--- config.mk ---
export PLATFORM = ihp-sg13g2
export DESIGN_NAME = sr_pulse_driver
export DESIGN_NICKNAME = d
export VERILOG_FILES = /design/src/rtl/sr_pulse_driver.sv
export SDC_FILE = /design/constraint.sdc
export NUM_CORES = 1
export LEC_CHECK = 0
export BUFFER_PORTS_ARGS = -buffer_cell sg13g2_buf_2
export CORE_AREA = 20 20 83 86
export CTS_BUF_LIST = sg13g2_buf_16
export CTS_CLUSTER_DIAMETER = 50
export DETAILED_ROUTE_END_ITERATION = 16
export DIE_AREA = 0 0 103 106
export PLACE_DENSITY = 0.78
export SLEW_MARGIN = 40
export SYNTH_ARGS = -nofsm -noshare
export SYNTH_HDL_FRONTEND = slang
export SYNTH_SLANG_ARGS = --single-unit
--- constraint.sdc ---
create_clock -name clk -period 2 [get_ports clk]
set_input_delay 0.5 -clock clk [delete_from_list [all_inputs] [get_ports clk]]
set_output_delay 0.5 -clock clk [all_outputs]
set_load 0.005 [all_outputs]
--- src/rtl/sr_pulse_driver.sv ---
// Debounced set/reset buttons -> mutually exclusive, gapped S/R pulses for the sr_latch.
// Latency: stable raw at edge k -> level at k+DEBOUNCE_CYCLES+1, pulse at k+DEBOUNCE_CYCLES+2; no backpressure, one request held per channel.
module sr_pulse_driver #(
  parameter int unsigned DEBOUNCE_CYCLES = 4,
  parameter int unsigned PULSE_LEN       = 1,
  parameter bit          RESET_PRIORITY  = 1'b1
) (
  input  logic clk,
  input  logic rst_n,
  input  logic set_raw,
  input  logic reset_raw,
  output logic S,
  output logic R,
  output logic busy,
  output logic set_level,
  output logic reset_level
);

  localparam int unsigned     CW      = $clog2(DEBOUNCE_CYCLES);
  localparam logic [CW-1:0]   DB_LAST = CW'(DEBOUNCE_CYCLES - 1);
  localparam logic [7:0]      PL_LAST = 8'(PULSE_LEN - 1);

  typedef enum logic [1:0] {
    IDLE  = 2'd0,
    SET_P = 2'd1,
    RST_P = 2'd2,
    GAP   = 2'd3
  } state_e;

  // Channel index 0 is set, 1 is reset throughout.
  logic [1:0]    raw;
  logic [1:0]    sync1_q, sync1_d;
  logic [1:0]    sync2_q, sync2_d;
  logic [1:0]    lvl_q, lvl_d;
  logic [1:0]    lvl_dly_q, lvl_dly_d;
  logic [CW-1:0] cnt_q [2];
  logic [CW-1:0] cnt_d [2];
  logic [1:0]    rise;
  logic [1:0]    req;
  logic [1:0]    pend_q, pend_d;
  logic          pick_set, pick_rst;
  logic          start_set, start_rst;
  state_e        state_q, state_d;
  logic [7:0]    plen_q, plen_d;
  logic          s_q, s_d;
  logic          r_q, r_d;

  assign raw = {reset_raw, set_raw};

  always_comb begin
    sync1_d = raw;
    sync2_d = sync1_q;
    lvl_d   = lvl_q;
    for (int i = 0; i < 2; i++) begin
      cnt_d[i] = '0;
      if (sync2_q[i] != lvl_q[i]) begin
        if (cnt_q[i] == DB_LAST) begin
          lvl_d[i] = sync2_q[i];
        end else begin
          cnt_d[i] = cnt_q[i] + 1'b1;
        end
      end
    end
    lvl_dly_d = lvl_q;
  end

  assign rise = lvl_q & ~lvl_dly_q;

  // A rise in the current cycle counts as a request so an idle FSM reacts without a pending-flag delay.
  assign req      = pend_q | rise;
  assign pick_rst = req[1] & (RESET_PRIORITY | ~req[0]);
  assign pick_set = req[0] & ~pick_rst;

  always_comb begin
    state_d   = state_q;
    plen_d    = plen_q;
    start_set = 1'b0;
    start_rst = 1'b0;
    case (state_q)
      IDLE, GAP: begin
        plen_d = '0;
        if (pick_rst) begin
          state_d   = RST_P;
          start_rst = 1'b1;
        end else if (pick_set) begin
          state_d   = SET_P;
          start_set = 1'b1;
        end else begin
          state_d = IDLE;
        end
      end
      SET_P, RST_P: begin
        if (plen_q == PL_LAST) begin
          state_d = GAP;
          plen_d  = '0;
        end else begin
          plen_d = plen_q + 8'd1;
        end
      end
      default: begin
        state_d = IDLE;
        plen_d  = '0;
      end
    endcase
    pend_d = req & ~{start_rst, start_set};
    s_d    = (state_d == SET_P);
    r_d    = (state_d == RST_P);
  end

  always_ff @(posedge clk or negedge rst_n) begin
    if (!rst_n) begin
      sync1_q   <= '0;
      sync2_q   <= '0;
      lvl_q     <= '0;
      lvl_dly_q <= '0;
      cnt_q[0]  <= '0;
      cnt_q[1]  <= '0;
      pend_q    <= '0;
      state_q   <= IDLE;
      plen_q    <= '0;
      s_q       <= 1'b0;
      r_q       <= 1'b0;
    end else begin
      sync1_q   <= sync1_d;
      sync2_q   <= sync2_d;
      lvl_q     <= lvl_d;
      lvl_dly_q <= lvl_dly_d;
      cnt_q[0]  <= cnt_d[0];
      cnt_q[1]  <= cnt_d[1];
      pend_q    <= pend_d;
      state_q   <= state_d;
      plen_q    <= plen_d;
      s_q       <= s_d;
      r_q       <= r_d;
    end
  end

  assign S           = s_q;
  assign R           = r_q;
  assign busy        = (state_q != IDLE);
  assign set_level   = lvl_q[0];
  assign reset_level = lvl_q[1];

endmodule

# Yosys cells after proc, flatten, opt, wreduce, memory -nomap -nowiden
# Cells that the tools add are included.
op_classes:
  eq_ne: 9
  reduce_logical: 7
  bitwise_logic: 7
  addsub: 3
  n_mux: 15
ops:
  columns: ["operator", "n"]
  rows:
  - ["case mux 8 bit (2 select lines)", 1]
  - ["two-way mux 2 bit", 6]
  - ["== test 2 bit (second input constant)", 5]
  - ["adder 8 x 1 -> 8 bit (second input constant)", 1]
  - ["zero test 8 bit", 1]
  - ["two-way mux 8 bit", 1]
  - ["two-way mux 1 bit", 6]
  - ["adder 2 x 1 -> 2 bit (second input constant)", 2]
  - ["bitwise AND 2 bit", 2]
  - ["== test 2 x 1 -> 1 bit (second input constant)", 2]
  - ["NOT 2 bit", 2]
  - ["case mux 2 bit (2 select lines)", 1]
  - ["AND reduction 2 bit", 2]
  - ["OR reduction 2 bit", 2]
  - ["zero test 2 bit", 1]
  - ["inequality test 1 bit", 2]
  - ["OR 2 bit", 1]
  - ["nonzero test 2 bit", 1]
  - ["bitwise AND 1 bit", 1]
  - ["NOT 1 bit", 1]
totals:
  input_bits: 4
  output_inout_bits: 5
  ff_bits: 26
  elab_cells: 53

# Depth between registers and ports, before layout
# Gate-level depths: netlist of run 1.
logic_depth:
  ltp_word: 10
  ltp_mapped: 4
  ltp_nobuf: 4

# Worst setup path before layout of run 1
# No wires, ideal clock.
synth_timing:
  kind: "flip-flop to flip-flop"
  start: "reg plen_q[0]"
  end: "reg plen_q[7]"
  period_less_slack_ns: 0.843
  setup_slack_ns: 1.157
  path_stages_with_launch: 5
  arrival_ns: 0.722
  n_path_buf: 0
  setup_ns: 0.120
  path_cell_list: "dfrbpq_1 and4_2 nand4_1 xor2_1 nor2_2"
synth_between:
  elab_chain_cells: 3
  elab_cells_between_ends: 4
  cone_classes: "1 x add/sub; 2 x mux; 1 x reduce/logical"
synth_lines:
  columns: ["item", "line", "rtl"]
  rows:
  - ["start, declared", "44", "logic [7:0] plen_q, plen_d;"]
  - ["start signal, assigned", "132", "plen_q <= plen_d;"]
  - ["adder 8 x 1 -> 8 bit or zero test 8 bit (tied branches)", "97, 93", null]
  - ["two-way mux 8 bit (*)", "93", "if (plen_q == PL_LAST) begin"]
  - ["case mux 8 bit (2 select lines) (*)", "79", "case (state_q)"]
  - ["via plen_d[7]", "44", null]
# Mark *: on every way through the listed nets, which the timed path passes. The rest lies on a longest branch.
# A chain may end at the register's enable or synchronous reset.

# Final worst setup path of run 1
layout_timing:
  start: "reg state_q[1]"
  end: "out busy"
layout_between:
  elab_chain_cells: 1
layout_lines:
  columns: ["item", "line", "rtl"]
  rows:
  - ["start, declared", "43", "state_e state_q, state_d;"]
  - ["start signal, assigned", "131", "state_q <= state_d;"]
  - ["nonzero test 2 bit", "140", "assign busy = (state_q != IDLE);"]
  - ["end, declared", "14", "output logic busy,"]
# No other way between the ends.

==> flow_summary.toml, run 1 <==
[synthesis]
synth_cell_type_count = 21
ys_seq_elements = 26
synth_xor_area_share_pct = 9.31
synthesis.area_sq_um = 1870
synthFlopType = "dfrbpq_1"
synthMuxAreaShare_pct = 1.94
yosysTopAreaCell = "dfrbpq_1"
yosysMostFrequentCell = "dfrbpq_1"
synth.top_cell.area_share_pct = 68.1
synth_nets = 89
postSynthAreaPerCell_sq_um = 22.0
ys_top_cells_by_count = "26 x dfrbpq_1, 12 x nor2_1, 7 x xnor2_1"
netlist_instances = 85
synth_compound_gate_area_share_pct = 6.01
synthTopCellsByArea = "dfrbpq_1 68%, xnor2_1 5.4%, nor2_1 4.7%, xor2_1 3.9%, a21oi_1 2.9%"
ys_warn_count = 1
synth_comb_area_leader = "simple AND/OR/NAND/NOR gates"
synthSimpleGateAreaFrac_pct = 13.1
yosysSeqAreaShare_pct = 68.1

[min_path]
min_to = "sync2_q[1]"
hp-start = "sync1_q[1]"
hold_path_depth = 0
hold_class = "flip-flop to flip-flop"

[detailed_routing]
wl_per_cell_um = 22.0
wl_metal3_um = 950
metal4_length_um = 65
drtAntennaViolNets = 0
avgViaCountPerCell = 6.10
metal2_length_um = 1250
drc_errors = 0
drt_iter0_markers = 35
wl_um = 2270
vias = 628
dr.pass1.iters = 4

[sta]
tightest_slew_ns = 0.232
tns_ns = 0
clock_skew_ns = 0.00126
finalHoldViolCount = 0
max_freq_mhz = 890
drv_slew = 0
setup_viol = 0
period_share_pct = 56.2
period_needed_ns = 1.12
rsz0062_at_grt = "false"
fanout_violations = 0
slew_headroom_pct = 90.8

[die]
start_util_pct = 49.6
die_w_um = 103
floorplan.die_area_sq_um = 10900
io_pins = 9
die_h_um = 106
fp-row-count = 16
nWellTaps = 0
core_area_sq_um = 3770

[setup_path]
cp_top_family = "flip-flops"
worstSetupEndpointType = "output pin"
regToRegStartpoint = "plen_q[0]"
start_kind = "flip-flop"
reg2reg_depth = 4
r2r_slack_ns = 1.10
r2r_end = "plen_q[7]"
criticalPathCategory = "flip-flop to output pin"
slowest_delay_ns = 0.23
critical_path_buf_inv_count = 2
slowest_stage = "dfrbpq_1"
crit_required_ns = 1.50
arrival_ns = 0.62
cp_cell_sequence = "inv_1 > nand2_1 > buf_2"
cp_max_fo = 7

[clock_tree]
cts_setup_buffers = 0
cts_buffers = 5
cts_resized = 0
clock-sinks = 26
cts_tree = "built"
clk_path_buf_depth = 2
clock_latency_ns = 0.13
hold_buffers = 0
cts_max_level = 2
path_clk_slew_ns = 0.02
root_buffer = "buf_16"

[pwr]
vdd_drop_max_v = 0.00954
p_per_area_nw_per_um2 = 760
power_leakage_nw = 114

[place]
post-dp-hpwl_um = 1660
place_congestion = 0.475
io_buffers = 8
place_inst = 96

[final_layout]
nets = 107
finalNonFillerCells = 103
antenna_cells = 0
syn_to_final_growth_pct = 17.8
drive_above_1_share_pct = 15.5

[global_routing]
grt_max_degree = 9
grt_pass1_vias = 651
antenna_found_initial = 0
grt_usage_pct = 3.28
grt_first_pass_wirelength_um = 3910
overflow = 0

[status]
outcome = "complete, no violations"

[job]
drv_cap = 0
==> through the flow <==
step | hold slack, ns | cell area (sq um) | util (%) | power (mW) | setup WS (ns)
floorplan | 0.184 | 1870 | - | 1.08 | 1.16
global placement | 0.185 | 1970 | 52.1 | 1.16 | 0.865
detailed placement | 0.188 | 1970 | 52.1 | 1.17 | 0.841
CTS | 0.195 | 2200 | 58.4 | 1.69 | 0.866
global route | 0.195 | 2200 | 58.4 | 1.75 | 0.821
finish | 0.192 | 2200 | 58.4 | 1.67 | 0.877
==> cell type report <==
class	count	area, sq um
inverters	4	21.8
multi-input cells	54	568
clock buffers	5	227
flip-flops and latches	26	1270
fillers	183	1570
repair buffers	12	103
clock inverters	2	10.9
==> where the power goes <==
part	switching, mW	internal, mW	total [mW]
Sequential	0.0591	0.875	0.934
Combinational	0.128	0.105	0.232
Clock	0.142	0.367	0.508
Total	0.328	1.35	1.67
==> how the worst max path moves through the flow <==
stage,startpoint,slack [ns],depth (start not counted),end
2_1_floorplan,plen_q[0],1.16,4,plen_q[7]
3_3_place_gp,rst_n,0.86,3,R
3_5_place_dp,rst_n,0.84,3,lvl_dly_q[1]
4_1_cts,state_q[1],0.87,3,busy
5_1_grt,state_q[0],0.82,3,busy
6_report,state_q[1],0.88,3,busy
==> routing by layer <==
| layer | global-route usage, % | vias up | part of all wire (%) |
|---|---|---|---|
| Metal1 | - | 340 | - |
| Metal2 | 9.10 | 278 | 55 |
| Metal5 | 0 | - | 0 |
| Metal4 | 0 | 0 | 2.9 |
| Metal3 | 4.67 | 10 | 42 |
==> placed cells by master (no fill, tap or decap), drive strengths merged <==
master,n
o21ai,1
xor2,5
nor3,1
mux2,2
buf,17
a22oi,2
nand2,6
nand3,3
nand4,1
nor4,2
xnor2,7
dfrbpq,26
a21o,1
and2,1
and4,1
nand2b,1
a21oi,6
inv,6
a221oi,1
nor2,13
==> cell families after synthesis <==
logic type	after synthesis
flops	26
xor+xnor	12
simple gates	29
compound gates	11
buf+inv	5
mux	2
==> registers in the layout, summed over array words and instances (netlist names) <==
name	cells
sync1_q	2
sync2_q	2
R	1
cnt_q	4
lvl_dly_q	2
plen_q	8
state_q	2
pend_q	2
lvl_dly_d	2
S	1
==> worst register-to-register path: cells and delay by family, from the launching register on <==
| kind | cells | stage delay (ns) |
|---|---|---|
| XOR/XNOR | 1 | 0.13 |
| flip-flops | 1 | 0.23 |
| AND/OR/NAND/NOR | 3 | 0.42 |
(Power assumes the default switching activity.)
==> run 2, diff against run 1 <==
PLACE_DENSITY = 0.81   (was 0.78)
clock period = 1 ns   (was 2 ns; I/O delays follow)
==> flow_summary.toml, run 2 (same netlist as run 1, synthesis figures left out) <==
[pwr]
vdd_drop_max_v = 0.00902
p_comb_share_pct = 14.8
power_leakage_nw = 115
p_total_mw = 3.38
p_per_area_nw_per_um2 = 1530
p_sw_uw = 670
clkPwrFrac_pct = 30.1
power.share.sequential_pct = 55.1
p_int_mw = 2.71
switching_share_pct = 19.8

[setup_path]
arrival_ns = 0.92
slowest_stage = "dfrbpq_1"
slowest_delay_ns = 0.22
regToRegStartpoint = "lvl_dly_d[0]"
r2r_slack_ns = 0.07
criticalPathCategory = "flip-flop to flip-flop"
r2r_end = "S"
start_kind = "flip-flop"
cp_max_fo = 5
crit_required_ns = 1.00
cp_cell_sequence = "nand2b_1 > a221oi_1 > buf_2 > a21oi_1 > o21ai_1"
worstSetupEndpointType = "flip-flop"
reg2reg_depth = 5

[die]
floorplan.die_area_sq_um = 10900
die_w_um = 103
nWellTaps = 0
fp-row-count = 16
io_pins = 9
core_area_sq_um = 3770
die_h_um = 106
start_util_pct = 49.6

[sta]
fanout_violations = 0
setup_viol = 0
hold-worst-slack_ns = 0.190
finalHoldViolCount = 0
period_needed_ns = 0.927
max_freq_mhz = 1080
slew_headroom_pct = 92.2
rsz0062_at_grt = "false"
tightest_slew_ns = 0.197
tns_ns = 0
drv_slew = 0
period_share_pct = 92.7
fin_ws_ns = 0.0731
clock_skew_ns = 0.000849

[clock_tree]
cts_max_level = 2
root_buffer = "buf_16"
hold_buffers = 0
path_clk_slew_ns = 0.02
clock-sinks = 26
cts_resized = 0
cts_tree = "built"
clk_path_buf_depth = 2
cts_buffers = 5
clock_latency_ns = 0.13
cts_setup_buffers = 0

[global_routing]
grt_pass1_vias = 668
grt_first_pass_wirelength_um = 3920
antenna_found_initial = 0
grt_usage_pct = 3.46
overflow = 0
grt_max_degree = 9

[final_layout]
final_cell_mix = "26 x dfrbpq_1, 12 x nor2_1, 12 x buf_2, 7 x xnor2_1"
final_common_cell = "dfrbpq_1"
fillers = 180
top_register = "plen_q"
nets = 108
largestRegisters = "plen_q (8), cnt_q (4)"
antenna_cells = 0
syn_to_final_growth_pct = 18.5
finalNonFillerCells = 104
largest_reg_flops = 8
drive_above_1_share_pct = 18.3

[place]
place_ws_ns = 0.0890
io_buffers = 8
post-dp-hpwl_um = 1760
place_congestion = 0.476
place_inst = 96

[job]
drv_cap = 0

[min_path]
hold_path_depth = 0
min_to = "sync2_q[1]"
hp-start = "sync1_q[1]"
hold_class = "flip-flop to flip-flop"

[detailed_routing]
avgViaCountPerCell = 6.21
vias = 646
drc_errors = 0
dr.pass1.iters = 4
drtAntennaViolNets = 0
drt_iter0_markers = 46
wl_um = 2350
wl_per_cell_um = 22.6

[status]
outcome = "complete, no violations"
[run 2: changes by cell type in the layout (fill, tap and decap cells not counted)]
| cell | previous run | this run |
|---|---|---|
| buf_2 | 9 | 12 |
| buf_1 | 3 | 1 |
[run 2: layout make-up]
type                            count  area, sq um  area share [%]
Multi-Input combinational cell     54          568            25.6
Sequential cell                    26         1270            57.4
Inverter                            4         21.8           0.982
Clock buffer                        5          227            10.2
Clock inverter                      2         10.9           0.491
Timing Repair Buffer               13          116            5.24
[run 2: through the flow]
step / util, % / area (sq um)
2_1_floorplan: - / 1870
3_3_place_gp: 52.2 / 1970
6_report: 58.8 / 2220
3_5_place_dp: 52.2 / 1970
4_1_cts: 58.5 / 2210
5_1_grt: 58.8 / 2220
[run 2: how the worst max path moves through the flow]
stage | start | end | cells past startpoint
after floorplan | plen_q[0] | plen_q[7] | 4
after global placement | plen_q[0] | plen_q[7] | 4
after detailed placement | lvl_dly_d[0] | S | 4
after CTS | state_q[1] | busy | 3
after global routing | lvl_dly_d[0] | S | 5
final | lvl_dly_d[0] | S | 5
[run 2: power by group through the flow]
stage / logic (mW) / registers [mW] / clock network, mW
4_1_cts: 0.489 / 1.86 / 1.03
3_3_place_gp: 0.460 / 1.86 / 0
5_1_grt: 0.567 / 1.89 / 1.06
6_report: 0.499 / 1.87 / 1.02
3_5_place_dp: 0.486 / 1.87 / 0
2_1_floorplan: 0.319 / 1.85 / 0
[run 2: critical path, delay by kind of cell (launching register included)]
family / cells / cell delay [ns]
DFF: 1 / 0.22
buffers and inverters: 1 / 0.13
AOI/OAI and AO/OA: 3 / 0.35
and+or+nand+nor: 1 / 0.09
[run 2: layer usage]
layer	vias to the layer above	global-route usage (%)	routed length (um)
Metal2	286	9.56	1310
Metal5	-	0	0
Metal4	0	0	48
Metal1	345	-	-
Metal3	15	4.97	983
==> run 3, diff against run 2 <==
ABC_AREA = 1   (was unset)
PLACE_DENSITY = 0.8   (was 0.81)
RECOVER_POWER = 100   (was unset)
==> flow_summary.toml, run 3 <==
[final_layout]
final_cell_mix = "26 x dfrbpq_1, 19 x nor2_1, 14 x buf_1, 11 x inv_1, 8 x nor3_1"
top_register = "plen_q"
drive_above_1_share_pct = 9.57
nets = 119
largest_reg_flops = 8
antenna_cells = 0
syn_to_final_growth_pct = 19.9
final_common_cell = "dfrbpq_1"
fin_area_sq_um = 2200
fillers = 194
largestRegisters = "plen_q (8), cnt_q (4)"

[pwr]
p_total_mw = 3.45
vdd_drop_max_v = 0.0205
p_per_area_nw_per_um2 = 1570
power.share.sequential_pct = 53.6
switching_share_pct = 19.7
clkPwrFrac_pct = 29.3
power_leakage_nw = 113
p_sw_uw = 681
p_int_mw = 2.77
p_comb_share_pct = 17.1

[sta]
tightest_slew_ns = 0.214
fanout_violations = 0
hold-worst-slack_ns = 0.191
slew_headroom_pct = 91.5
clock_skew_ns = 0.000928
finalHoldViolCount = 0
max_freq_mhz = 1080
setup_viol = 0
period_share_pct = 92.3
period_needed_ns = 0.923
drv_slew = 0

[detailed_routing]
top_layer_used = "Metal4"
wl_metal3_um = 979
avgViaCountPerCell = 5.62
wl_per_cell_um = 20.3
dr.pass1.iters = 4
drt_iter0_markers = 38
vias = 646
drc_errors = 0
wl_um = 2330
metal2_length_um = 1300
metal4_length_um = 51
drtAntennaViolNets = 0

[setup_path]
criticalPathCategory = "flip-flop to flip-flop"
worstSetupEndpointType = "flip-flop"
cp_max_fo = 8
start_kind = "flip-flop"
crit_required_ns = 1.02
regToRegStartpoint = "state_q[0]"
r2r_slack_ns = 0.08
arrival_ns = 0.94
crit_start = "state_q[0]"
reg2reg_depth = 5
r2r_end = "R"

[job]
drv_cap = 0

[synthesis]
synthFlopType = "dfrbpq_1"
yosysSeqAreaShare_pct = 69.4
ys_warn_count = 1
netlist_instances = 92
synthSimpleGateAreaFrac_pct = 21.0
yosysMostFrequentCell = "dfrbpq_1"
synth_xor_area_share_pct = 2.37
yosysTopAreaCell = "dfrbpq_1"
synthesis.area_sq_um = 1840
synth_cell_type_count = 17
synth.top_cell.area_share_pct = 69.4
ys_top_cells_by_count = "26 x dfrbpq_1, 20 x nor2_1, 9 x inv_1"
synthTopCellsByArea = "dfrbpq_1 69%, nor2_1 7.9%, nor3_1 4.0%, nand2_1 2.8%, inv_1 2.7%"
synth_comb_area_leader = "simple AND/OR/NAND/NOR gates"
ys_seq_elements = 26
synth_nets = 96
postSynthAreaPerCell_sq_um = 20.0
synthMuxAreaShare_pct = 1.98
synth_compound_gate_area_share_pct = 1.98

[clock_tree]
clock_latency_ns = 0.13
clock-sinks = 26
clk_path_buf_depth = 2
cts_buffers = 5
cts_tree = "built"
root_buffer = "buf_16"
hold_buffers = 0
path_clk_slew_ns = 0.02
cts_max_level = 2

[die]
io_pins = 9
die_w_um = 103
core_area_sq_um = 3770
die_h_um = 106
floorplan.die_area_sq_um = 10900
nWellTaps = 0
fp-row-count = 16
start_util_pct = 48.7

[global_routing]
grt_pass1_vias = 675
overflow = 0
antenna_found_initial = 0
grt_first_pass_wirelength_um = 4060
grt_usage_pct = 3.48
grt_max_degree = 9

[min_path]
hold_class = "flip-flop to flip-flop"
min_to = "sync2_q[1]"
hold_path_depth = 0
hp-start = "sync1_q[1]"

[place]
dpl_cell_area_sq_um = 1960
place_congestion = 0.503
io_buffers = 8
post-dp-hpwl_um = 1650

[status]
outcome = "complete, no violations"
-- run 3: cell count changes in the layout (fill, tap and decap cells not counted), moves of 3 or more --
cell     before  now
a21oi_1       6    2
buf_1         1   14
buf_2        12    2
inv_1         6   11
nor2_1       12   19
nor2b_1       0    3
nor3_1        1    8
xnor2_1       7    2
xor2_1        5    1
-- run 3: worst max path at each step --
stage | endpoint | slack [ns]
final | R | 0.08
after global routing | R | -0.02
after CTS | S | 0.06
after detailed placement | S | 0.08
after global placement | S | 0.11
after floorplan | S | 0.17
-- run 3: power by group through the flow --
| stage | clock (mW) | combinational (mW) | sequential [mW] |
|---|---|---|---|
| global route | 1.06 | 0.670 | 1.87 |
| CTS | 1.02 | 0.573 | 1.85 |
| floorplan | 0 | 0.355 | 1.86 |
| detailed placement | 0 | 0.553 | 1.86 |
| global placement | 0 | 0.530 | 1.85 |
| finish | 1.01 | 0.590 | 1.85 |
-- run 3: through the flow --
stage | TNS [ns] | std cells | util, % | worst slack, ns
finish | 0 | 115 | 58.3 | 0.0766
global route | -0.0252 | 115 | 58.3 | -0.0191
CTS | 0 | 113 | 58.1 | 0.0614
detailed placement | 0 | 106 | 51.8 | 0.0845
global placement | 0 | 106 | 51.8 | 0.115
floorplan | 0 | 92 | - | 0.169
-- run 3: layout make-up --
cell class              instances  area, sq um  share of cell area, %
clock buffers                   5          227                   10.3
flip-flops and latches         26         1270                   57.9
clock inverters                 2         10.9                  0.495
inverters                      10         59.9                   2.72
multi-input cells              56          510                   23.2
repair buffers                 16          120                   5.44
-- run 3: kinds of logic (layout without fill, tap and decap cells) --
family	Yosys count	count (layout)
mux	2	2
compound gates	4	4
xor+xnor	3	3
simple gates	47	47
flops	26	26
buf+inv	10	33
-- run 3: metal layers --
layer	up-vias	global-route usage [%]
Metal1	359	-
Metal2	272	9.43
Metal3	15	5.13
Metal4	0	0
Metal5	-	0
-- run 3: what timing repair did --
item | CTS | global route
endpoints found under the setup margin | 0 | 2
gates resized for setup | 0 | 3
setup buffers | 0 | 2
-- run 3: critical path: stages (launching register included) --
cell and delay, ns:
dfrbpq_1 0.20, xor2_1 0.22, inv_4 0.08, nor3_1 0.12
nor2_1 0.09, nor2b_1 0.09
